--- src/rtl/multi_channel_limit_counter.sv ---
// Bank of independent up/down limit counters with auto-reload or one-shot mode,
// per-channel terminal flag, wrap pulse, sticky overflow and done flags.
module multi_channel_limit_counter #(
    parameter int WIDTH    = 32,
    parameter int CHANNELS = 2
) (
    input  logic                      clk,
    input  logic                      rst,
    input  logic [CHANNELS-1:0]       en,
    input  logic [CHANNELS*WIDTH-1:0] limit,
    input  logic [CHANNELS-1:0]       down,
    input  logic [CHANNELS-1:0]       one_shot,
    input  logic [CHANNELS-1:0]       load,
    input  logic [CHANNELS-1:0]       ovf_clr,
    output logic [CHANNELS*WIDTH-1:0] Q,
    output logic [CHANNELS-1:0]       terminal,
    output logic [CHANNELS-1:0]       ovf_pulse,
    output logic [CHANNELS-1:0]       ovf_sticky,
    output logic [CHANNELS-1:0]       done
);

    for (genvar i = 0; i < CHANNELS; i++) begin : g_ch
        logic [WIDTH-1:0] lim;
        logic [WIDTH-1:0] start;
        logic [WIDTH-1:0] cnt;
        logic             term;
        logic             wrap;
        logic             pulse_r;
        logic             sticky_r;
        logic             done_r;

        assign lim   = limit[i*WIDTH +: WIDTH];
        assign start = down[i] ? lim : '0;
        // Up mode uses >= so a limit lowered below the count still terminates.
        assign term  = down[i] ? (cnt == '0) : (cnt >= lim);
        assign wrap  = ~load[i] & en[i] & ~done_r & term;

        always_ff @(posedge clk or posedge rst) begin
            if (rst) begin
                cnt      <= '0;
                pulse_r  <= 1'b0;
                sticky_r <= 1'b0;
                done_r   <= 1'b0;
            end else begin
                pulse_r  <= wrap;
                sticky_r <= wrap | (sticky_r & ~ovf_clr[i]);
                if (load[i]) begin
                    cnt    <= start;
                    done_r <= 1'b0;
                end else if (en[i] && !done_r) begin
                    if (!term) begin
                        cnt <= down[i] ? cnt - WIDTH'(1) : cnt + WIDTH'(1);
                    end else if (one_shot[i]) begin
                        done_r <= 1'b1;
                    end else begin
                        cnt <= start;
                    end
                end
            end
        end

        assign Q[i*WIDTH +: WIDTH] = cnt;
        assign terminal[i]         = term;
        assign ovf_pulse[i]        = pulse_r;
        assign ovf_sticky[i]       = sticky_r;
        assign done[i]             = done_r;
    end

endmodule

--- config.mk ---
export PLATFORM = asap7
export DESIGN_NAME = multi_channel_limit_counter
export DESIGN_NICKNAME = d
export VERILOG_FILES = /design/src/rtl/multi_channel_limit_counter.sv
export SDC_FILE = /design/constraint.sdc
export NUM_CORES = 1
export LEC_CHECK = 0
export BUFFER_PORTS_ARGS = -buffer_cell BUFx2_ASAP7_75t_R
export CORE_MARGIN = 1.2
export CORE_UTILIZATION = 28
export CORNER = BC
export DETAILED_ROUTE_END_ITERATION = 10
export HOLD_SLACK_MARGIN = 6.0
export SLEW_MARGIN = 20
export SYNTH_ARGS = -nofsm -noshare
export SYNTH_HDL_FRONTEND = slang
export SYNTH_SLANG_ARGS = --single-unit
--- constraint.sdc ---
# times in ps, capacitances in fF
create_clock -name clk -period 345 [get_ports clk]
set_input_delay 17.25 -clock clk [delete_from_list [all_inputs] [get_ports clk]]
set_output_delay 17.25 -clock clk [all_outputs]
set_load 2 [all_outputs]
==> results of run 1 <==
[metrics by stage]
step / hold slack (ps) / utilization [%] / setup WS (ps) / total power (uW)
detailed placement: 33.9 / 32.1 / 22.3 / 1970
global route: 7.19 / 34.0 / 9.92 / 2390
floorplan: 18.9 / - / 22.6 / 1670
CTS: 6.04 / 34.0 / 19.5 / 2310
global placement: 33.7 / 32.1 / 25.5 / 1970
finish: 10.6 / 34.0 / 18.7 / 2310
[worst register-to-register path: stages (launching register included)]
cell,delay [ps]
DFFASRHQNx1,54
XOR2x2,29
OA211x2,22
AND4x1,30
NAND2x1,10
OR5x1,39
AO21x2,33
INVx4,11
AO31x2,38
AO32x1,34
AO21x2,13
[cell type report]
class / instances / area share [%]
clock inverter: 4 / 0.212
timing repair buffer: 326 / 15.5
inverter: 124 / 3.33
sequential: 70 / 16.1
tap: 162 / 2.86
clock buffer: 12 / 1.25
tie: 70 / 1.86
multi-input combinational: 875 / 58.9
[flip-flops by register name (all words and copies together), names as in the netlist]
name and cells:
g_ch.cnt 64, g_ch.done_r 2, g_ch.sticky_r 2, g_ch.pulse_r 2
[routing by layer]
metal	GRT usage, %	up-vias
M1	-	4848
M2	18.3	7147
M3	17.5	844
M4	2.01	99
M5	2.31	0
M6	0	0
M7	0	-
[worst min-delay path by stage]
stage | start | endpoint | slack (ps)
after global routing | ovf_clr[0] | g_ch[0].sticky_r | 7
after detailed placement | en[0] | g_ch[0].pulse_r | 34
after floorplan | en[0] | g_ch[0].pulse_r | 19
after global placement | en[0] | g_ch[0].pulse_r | 34
final | limit[46] | g_ch[1].cnt[14] | 11
after CTS | ovf_clr[0] | g_ch[0].sticky_r | 6
[report_power, final]
part,switching [uW],internal (uW)
clock network,145,161
logic,806,750
registers,90.2,354
total,1040,1260
[cells in the final DEF, fill, tap and decap left out, types with 16 or more instances in the layout]
| cell type | instances |
|---|---|
| AND2x2 | 71 |
| XNOR2x2 | 48 |
| OR4x1 | 23 |
| OR3x1 | 40 |
| AND3x1 | 41 |
| NOR2x1 | 65 |
| BUFx3 | 77 |
| OR5x1 | 21 |
| DFFASRHQNx1 | 70 |
| INVx1 | 121 |
| OAI21x1 | 18 |
| AND4x1 | 65 |
| TIEHIx1 | 70 |
| AND5x1 | 24 |
| OA21x2 | 40 |
| AO221x1 | 16 |
| AO21x2 | 19 |
| AO32x1 | 38 |
| BUFx2 | 241 |
| AO21x1 | 101 |
| OR2x2 | 27 |
| AOI21x1 | 23 |
| NAND2x1 | 49 |
[cell families (layout without fill, tap and decap cells)]
group	after synthesis	count (layout)	synth area share [%]
compound gates	351	351	30.2
xor+xnor	62	62	7.19
fa+ha+maj	13	13	1.34
buf+inv	243	466	10.7
flops	70	70	19.1
other cells	1	70	0.0315
simple gates	449	449	31.3
==> out/qor.csv, run 1 <==
metric,value,unit
Levels on crit path,10,
register area,26.5,sq um
Initial Util,28.6,%
fin cells,1643,
DRC errors left,0,
# resized after CTS,0,
Synth top area share,19.1,%
peak supply drop,3080,uV
Worst EP arrival,358,ps
M3 WL,2160,um
Min-Delay Path Class,input pin to register,
crit path to,g_ch[1].cnt[8],
ys async rst share,100,%
CTS tree,done,
H-Tree Depth,3,
DP Wirelength,3210,um
Worst setup EP type,register,
final hold vios,0,
worst hold stages,5,
die area,608,sq um
Max Root-Sink Buffers,2,
r2r setup slk,19,ps
wire length on M2,1570,um
Final min period,326,ps
PD cells,14000,nW/um^2
# IOs,148,
Placement Rows,81,
NumNets Final,1554,
DP Area,156,sq um
CP max FO,22,
clock sinks,70,
"Clk Latency, worst-skew pair",45,ps
number of max-cap violations,0,
Fillers,2360,
Hold Buf Count CTS,93,
Die Y,24.7,um
M4 WL,385,um
CTS buffer count,9,
"Largest stage delay, worst path",54,ps
"Setup Fix Bufs, Post-CTS",0,
ys flop type,DFFASRHQNx1,
worst setup path start,g_ch[1].cnt[23],
Worst path slowest cell,DFFASRHQNx1,
outcome,completed,
die width,24.7,um
RR Endpoint,g_ch[1].cnt[8],
number of diodes,0,
post-synthesis cell type count,53,
family with the most delay on the worst path,compound AO/OA/AOI/OAI gates,
Final ANT Viol Nets,0,
grt ovf,0,
sequential area share after synthesis,19.1,%
Layout area overhead,19.0,%
IO Port Bufs,147,
max layer used,M5,
cell area after synthesis,139,sq um
largest net degree at the start of global routing,67,
core area,485,sq um
critical-path cell list,"XOR2x2, OA211x2, AND4x1, NAND2x1, OR5x1, AO21x2, INVx4, AO31x2, AO32x1, AO21x2",
Initial DRT Pass Iterations,4,
Worst R2R Path Depth,10,
share of layout cells above drive strength 1,43.2,%
crit share post-route,94.6,%
number of global-route vias before repair,11800,
Worst Tran Pin Value,166,ps
Yosys warnings,1,
CP Class,register to register,
"Slew Viols, Final",0,
"CTS clk-pin slew, worst paths",14,ps
first-pass GRT wire length,6470,um
r2r startpoint,g_ch[1].cnt[23],
Total Routing Usage GR,8.28,%
CTS root buf,BUFx8,
cell area after layout,165,sq um
leading area contributor after synthesis,DFFASRHQNx1,
endpoints failing setup,0,
CP required,376,ps
Routed WL,4250,um
RSZ-0062 raised after global routing,no,
Setup TNS Final,0,ps
most frequent cell after synthesis,INVx1,
Starting DRT DRC Count,353,
Setup Skew,3.20,ps
#FFs+latches synth,70,
Post-synth top cells,"INVx1 (122), AO21x1 (101), BUFx2 (99)",
Avg Inst Size Synth,0.117,sq um
GPL Wtd Cong,0.587,
startpoint types,register,
via/cell ratio,7.87,
Leakage,0.0955,uW
Max Clk Rate,3060,MHz
per-cell routed wire length,2.59,um
area of the multi-input gates,97.2,sq um
Post-Syn Instances,1189,
CP bufs+invs,1,
cell mode on critical path,AO21x2,
placed cell count,1534,
Slew headroom,48.1,%
via count,12900,
"top cells by area, synth","DFFASRHQNx1 (19%), AO21x1 (6.4%), XNOR2x2 (5.6%)",
(Power assumes the default switching activity.)
==> run 2, diff against run 1 <==
Settings changed: ABC_AREA from default to 1.
Clock period 345 ps to 400 ps, I/O delays scaled along.
==> run 2 against run 1 <==
Against the previous run: power up 14%; setup slack better by 23 ps; combinational power up 19%; synthesized cell count up 35%; clock power down 12%; clock skew up 0.38 ps; non-clock buffer count down 101; synthesized area up 31%; sequential share of layout area down 2.9 points; first-iteration DRC count down 48%; critical endpoint is now g_ch[0].cnt[26].
==> out/qor.csv, run 2 <==
metric,value,unit,change
#FFs+latches synth,70,,unchanged
WHS,8.84,ps,was 10.6 ps
core area,639,sq um,was 485 sq um
critical-path cell list,"XNOR2x1, NOR2x1, NAND2x2, NOR2x2, INVx3, NOR2x1, OAI21x1, AOI21x1, AOI21x1, BUFx6f, CKINVDCx16, NOR2x1, AOI21x1",,"was XOR2x2, OA211x2, AND4x1, NAND2x1, OR5x1, AO21x2, INVx4, AO31x2, AO32x1, AO21x2"
r2r setup slk,42,ps,was 19 ps
"CTS clk-pin slew, worst paths",15,ps,was 14 ps
CTS root buf,BUFx8,,unchanged
fin cells,2047,,was 1643
RSZ-0062 raised after global routing,no,,unchanged
ys async rst share,100,%,unchanged
via/cell ratio,6.60,,was 7.87
family with the most delay on the worst path,simple AND/OR/NAND/NOR gates,,was compound AO/OA/AOI/OAI gates
Worst EP arrival,389,ps,was 358 ps
Min-Delay Path Class,input pin to async pin,,was input pin to register
final hold vios,0,,unchanged
PD cells,13000,nW/um^2,was 14000 nW/um^2
GPL Wtd Cong,0.598,,was 0.587
Layout area overhead,10.7,%,was 19.0%
die area,778,sq um,was 608 sq um
Total Routing Usage GR,7.44,%,was 8.28%
Setup TNS Final,0,ps,unchanged
Initial DRT Pass Iterations,4,,unchanged
Setup Skew,3.57,ps,was 3.20 ps
endpoints failing setup,0,,unchanged
DP Wirelength,3900,um,was 3210 um
Worst R2R Path Depth,13,,was 10
CTS buffer count,9,,unchanged
post-synthesis cell type count,39,,was 53
cell area after synthesis,182,sq um,was 139 sq um
Avg Inst Size Synth,0.113,sq um,was 0.117 sq um
ys flop type,DFFASRHQNx1,,unchanged
first-pass GRT wire length,7180,um,was 6470 um
peak supply drop,2440,uV,was 3080 uV
Routed WL,4760,um,was 4250 um
startpoint types,register,,unchanged
r2r startpoint,g_ch[0].cnt[29],,was g_ch[1].cnt[23]
DRC errors left,0,,unchanged
# IOs,148,,unchanged
Post-Syn Instances,1604,,was 1189
Final min period,358,ps,was 326 ps
total power draw,2620,uW,was 2310 uW
Starting DRT DRC Count,185,,was 353
Worst path slowest cell,DFFASRHQNx1,,unchanged
leading area contributor after synthesis,DFFASRHQNx1,,unchanged
Post-synth top cells,"NAND2x1 (246), NOR2x1 (223), INVx1 (200)",,"was INVx1 (122), AO21x1 (101), BUFx2 (99)"
number of max-cap violations,0,,unchanged
placed cell count,1968,,was 1534
RR Endpoint,g_ch[0].cnt[26],,was g_ch[1].cnt[8]
Worst setup EP type,register,,unchanged
register bank with the most flops,g_ch.cnt,,unchanged
CP Class,register to register,,unchanged
largest net degree at the start of global routing,53,,was 67
"top cells by area, synth","DFFASRHQNx1 (15%), NAND2x1 (12%), NOR2x1 (11%)",,"was DFFASRHQNx1 (19%), AO21x1 (6.4%), XNOR2x2 (5.6%)"
IO Port Bufs,147,,unchanged
Final ANT Viol Nets,0,,unchanged
Max Clk Rate,2790,MHz,was 3060 MHz
"Clk Latency, worst-skew pair",46,ps,was 45 ps
Die Y,27.9,um,was 24.7 um
sequential area share after synthesis,14.6,%,was 19.1%
Slew headroom,46.9,%,was 48.1%
crit share post-route,89.6,%,was 94.6%
max reg flops,64,,unchanged
outcome,completed,,unchanged
NumNets Final,1887,,was 1554
clock sinks,70,,unchanged
"Setup Fix Bufs, Post-CTS",0,,unchanged
via count,13500,,was 12900
CP bufs+invs,3,,was 1
CP required,431,ps,was 376 ps
number of diodes,0,,unchanged
H-Tree Depth,3,,unchanged
most frequent cell after synthesis,NAND2x1,,was INVx1
share of layout cells above drive strength 1,31.6,%,was 43.2%
die width,27.9,um,was 24.7 um
Synth top area share,14.6,%,was 19.1%
number of global-route vias before repair,12800,,was 11800
"Slew Viols, Final",0,,unchanged
Max Root-Sink Buffers,2,,unchanged
"Largest stage delay, worst path",65,ps,was 54 ps
Placement Rows,93,,was 81
Yosys warnings,1,,unchanged
Worst Tran Pin Value,170,ps,was 166 ps
CTS tree,done,,unchanged
Initial Util,28.5,%,was 28.6%
"commonest non-fill, non-tap cell in the layout",NAND2x1,,was BUFx2
most frequent cells in the layout,"NAND2x1 (246), NOR2x1 (223), BUFx2 (210), INVx1 (199), AOI21x1 (155)",,"was BUFx2 (241), INVx1 (121), AO21x1 (101), BUFx3 (77), AND2x2 (71)"
Leakage,0.118,uW,was 0.0955 uW
grt ovf,0,,unchanged
per-cell routed wire length,2.32,um,was 2.59 um
CP max FO,37,,was 22
run 2: cell types whose count changed in the layout (fill, tap and decap cells not counted), sizes merged, moves of 41 or more:
cell   before  now
NAND2      49  273
INV       128  222
AOI21      23  155
OAI21      18  127
NOR2       65  245
AO21      120   41
XOR2       13  115
AND4       68   18
OR3        41    0
BUF       338  237
run 2: how the worst max path moves through the flow:
stage,startpoint,to,depth (start not counted)
after global routing,g_ch[0].cnt[27],g_ch[0].cnt[26],13
after floorplan,g_ch[0].cnt[29],g_ch[0].cnt[10],13
after global placement,g_ch[0].cnt[29],g_ch[0].cnt[26],13
after detailed placement,g_ch[0].cnt[27],g_ch[0].cnt[26],13
final,g_ch[0].cnt[29],g_ch[0].cnt[26],13
after CTS,g_ch[0].cnt[27],g_ch[0].cnt[26],13
run 2: worst reg2reg max path, stage by stage (launching register included):
cell	delay, ps
DFFASRHQNx1	65
XNOR2x1	25
NOR2x1	14
NAND2x2	12
NOR2x2	12
INVx3	8
NOR2x1	12
OAI21x1	11
AOI21x1	30
AOI21x1	19
BUFx6f	25
CKINVDCx16	54
NOR2x1	48
AOI21x1	10
run 2: metrics by stage:
stage | worst slack (ps) | cell area, sq um | utilization (%)
floorplan | 134 | 185 | -
global placement | 62.4 | 194 | 30.4
detailed placement | 61.1 | 194 | 30.4
CTS | 58.8 | 201 | 31.5
global route | 32.3 | 201 | 31.5
finish | 41.5 | 201 | 31.5
run 2: cell families after synthesis:
kind of cell,share of synthesized area [%]
AND/OR/NAND/NOR,33.6
XOR/XNOR,15.8
other,0.0240
AO/OA/AOI/OAI,24.1
flip-flops,14.6
adder cells (fa/ha/maj),0.801
buffers and inverters,11.1
run 2: final cells by class:
class                           instances  area, sq um
Inverter                              219         10.3
Tie cell                               70         3.06
Fill cell                            3119          437
Tap cell                              233         6.79
Sequential cell                        70         26.5
Multi-Input combinational cell       1214          135
Clock buffer                           12         2.16
Timing Repair Buffer                  225         17.0
Clock inverter                          4        0.335
run 2: timing repair:
item | CTS | global route
hold endpoints to repair | 59 | 0
hold buffers | 63 | 0
gates resized for setup | 0 | 0
run 2: routing by layer:
metal	wire length, um	part of all wire (%)	GRT usage, %
M2	1770	37	16.2
M4	373	7.8	2.00
M3	2470	52	16.1
M6	0	0	0
M7	0	0	0
M5	135	2.8	1.62
run 2: where the power goes:
group          internal, uW  switching [uW]  total [uW]  leakage (uW)
combinational           841            1020        1860         0.108
sequential              312             174         486       0.00790
clock                   146             123         270       0.00215
==> run 3, diff against run 2 <==
Settings changed: BUFFER_PORTS_ARGS -buffer_cell BUFx2_ASAP7_75t_R to -buffer_cell BUFx3_ASAP7_75t_R, CORE_UTILIZATION 28 to 40, PLACE_DENSITY from default to 0.59.
==> run 3 against run 2 <==
Against the previous run: final cell count is 3.5% lower; fmax rose by 6.9%; wire length decreased by 5.6%; global-route usage increased by 2.4 points; setup slack better by 23 ps; register-to-register slack gained 23 ps; flip-flop and latch count did not move; utilization increased by 13 points; non-clock buffer count grew 6; sequential power shrank 1%; die area decreased by 28%; via count down 0.27%; largest cell class unchanged.
==> out/qor.csv, run 3 (synthesized netlist as in run 2, its figures left out) <==
metric,value,unit,change
outcome,completed,,unchanged
Setup TNS Final,0,ps,unchanged
Final min period,335,ps,was 358 ps
Worst Tran Pin Value,227,ps,was 170 ps
clock sinks,70,,unchanged
"Clk Latency, worst-skew pair",45,ps,was 46 ps
M4 WL,223,um,was 373 um
DRC errors left,0,,unchanged
Routed WL,4490,um,was 4760 um
Layout area overhead,10.6,%,was 10.7%
via/cell ratio,6.82,,was 6.60
M3 WL,2500,um,was 2470 um
number of global-route vias before repair,12900,,was 12800
Sw Ratio,49.9,%,was 50.4%
"Slew Viols, Final",0,,unchanged
Worst setup EP type,register,,unchanged
"Setup Fix Bufs, Post-CTS",0,,unchanged
# IOs,148,,unchanged
"CTS clk-pin slew, worst paths",14,ps,was 15 ps
CTS root buf,BUFx8,,unchanged
NetSw,1300,uW,was 1320 uW
core area,448,sq um,was 639 sq um
DP Wirelength,3660,um,was 3900 um
Slew headroom,29.2,%,was 46.9%
Initial DRT Pass Iterations,3,,was 4
Worst EP arrival,365,ps,was 389 ps
WHS,9.77,ps,was 8.84 ps
CP Class,register to register,,unchanged
via count,13500,,about the same
share of layout cells above drive strength 1,31.9,%,was 31.6%
Clock Power Share,9.6,%,was 10.3%
Placement Rows,78,,was 93
"commonest non-fill, non-tap cell in the layout",NAND2x1,,unchanged
register bank with the most flops,g_ch.cnt,,unchanged
# resized after CTS,0,,unchanged
Worst R2R Path Depth,12,,was 13
final hold vios,0,,unchanged
CTS buffer count,9,,unchanged
CP max FO,27,,was 37
grt ovf,0,,unchanged
CP required,430,ps,was 431 ps
die area,563,sq um,was 778 sq um
number of max-cap violations,0,,unchanged
Starting DRT DRC Count,170,,was 185
per-cell routed wire length,2.27,um,was 2.32 um
CTS tree,done,,unchanged
Die Y,23.7,um,was 27.9 um
worst hold stages,4,,
largest net degree at the start of global routing,54,,was 53
startpoint types,register,,unchanged
crit share post-route,83.9,%,was 89.6%
Setup Skew,3.14,ps,was 3.57 ps
Min-Delay Path Class,input pin to register,,was input pin to async pin
Max Clk Rate,2980,MHz,was 2790 MHz
PD cells,13000,nW/um^2,about the same
IO Port Bufs,147,,unchanged
first-pass GRT wire length,6960,um,was 7180 um
H-Tree Depth,3,,unchanged
GPL Wtd Cong,0.599,,was 0.598
Max Root-Sink Buffers,2,,unchanged
number of diodes,0,,unchanged
Final ANT Viol Nets,0,,unchanged
NumNets Final,1893,,was 1887
internal power,1310,uW,was 1300 uW
sequential fraction of design power,18.4,%,was 18.5%
Comb pwr share,72.0,%,was 71.2%
Leakage,0.121,uW,was 0.118 uW
Total Routing Usage GR,9.80,%,was 7.44%
Initial Util,40.6,%,was 28.5%
RSZ-0062 raised after global routing,no,,unchanged
wire length on M2,1640,um,was 1770 um
max reg flops,64,,unchanged
most frequent cells in the layout,"NAND2x1 (246), NOR2x1 (223), INVx1 (199), BUFx3 (163), AOI21x1 (155)",,"was NAND2x1 (246), NOR2x1 (223), BUFx2 (210), INVx1 (199), AOI21x1 (155)"
endpoints failing setup,0,,unchanged
peak supply drop,3590,uV,was 2440 uV
die width,23.7,um,was 27.9 um
## run 3: through the flow
| step | total power [uW] | worst slack, ps | util [%] | instances | instance area, sq um |
|---|---|---|---|---|---|
| final | 2620 | 64.5 | 44.9 | 1976 | 201 |
| after global placement | 2350 | 78.3 | 43.3 | 1893 | 194 |
| after detailed placement | 2360 | 78.5 | 43.3 | 1893 | 194 |
| after global routing | 2720 | 54.4 | 44.9 | 1976 | 201 |
| after floorplan | 2130 | 134 | - | 1673 | 185 |
| after CTS | 2630 | 75.1 | 44.9 | 1976 | 201 |
## run 3: area by class of cell
class,instances,area (sq um)
Multi-Input combinational cell,1214,135
Sequential cell,70,26.5
Clock inverter,5,0.394
Fill cell,2488,247
Clock buffer,11,1.88
Tap cell,156,4.55
Tie cell,70,3.06
Timing Repair Buffer,231,19.3
Inverter,219,10.3
## run 3: critical path, stage by stage (launching register included)
cell and delay (ps):
DFFASRHQNx1 68, XNOR2x1 27, NOR2x1 16, NAND2x2 15, NOR2x2 14, INVx3 9, AOI21x1 8, NOR2x1 11
AOI21x1 24, AOI21x1 18, BUFx3 34, NOR2x1 23, AOI21x1 13
## run 3: final timing paths
check                            startpoint                to  slack, ps
min in group asynchronous               rst   g_ch[0].pulse_r         12
max reg2reg                 g_ch[0].cnt[29]   g_ch[0].cnt[27]         65
min                                   en[1]   g_ch[1].pulse_r         10
max in group asynchronous               rst   g_ch[1].cnt[23]        298
min reg2reg                g_ch[0].sticky_r  g_ch[0].sticky_r         49
max                         g_ch[0].cnt[29]   g_ch[0].cnt[27]         65
## run 3: metal layers
layer | GRT usage (%) | part of all wire (%)
M2 | 20.4 | 36
M6 | 0 | 0
M7 | 0 | 0
M3 | 22.7 | 56
M4 | 1.58 | 5.0
M5 | 2.26 | 2.9
## run 3: repair_timing
action / 4_1_cts / 5_1_grt
hold buffers: 67 / 0
endpoints found under the setup margin: 0 / 0
hold endpoints to repair: 62 / 0
## run 3: power by group through the flow
stage	Clock (uW)	Combinational, uW	Sequential, uW
detailed placement	0	1870	486
floorplan	0	1750	375
finish	250	1880	481
global placement	0	1870	485
global route	267	1970	491
CTS	256	1890	481
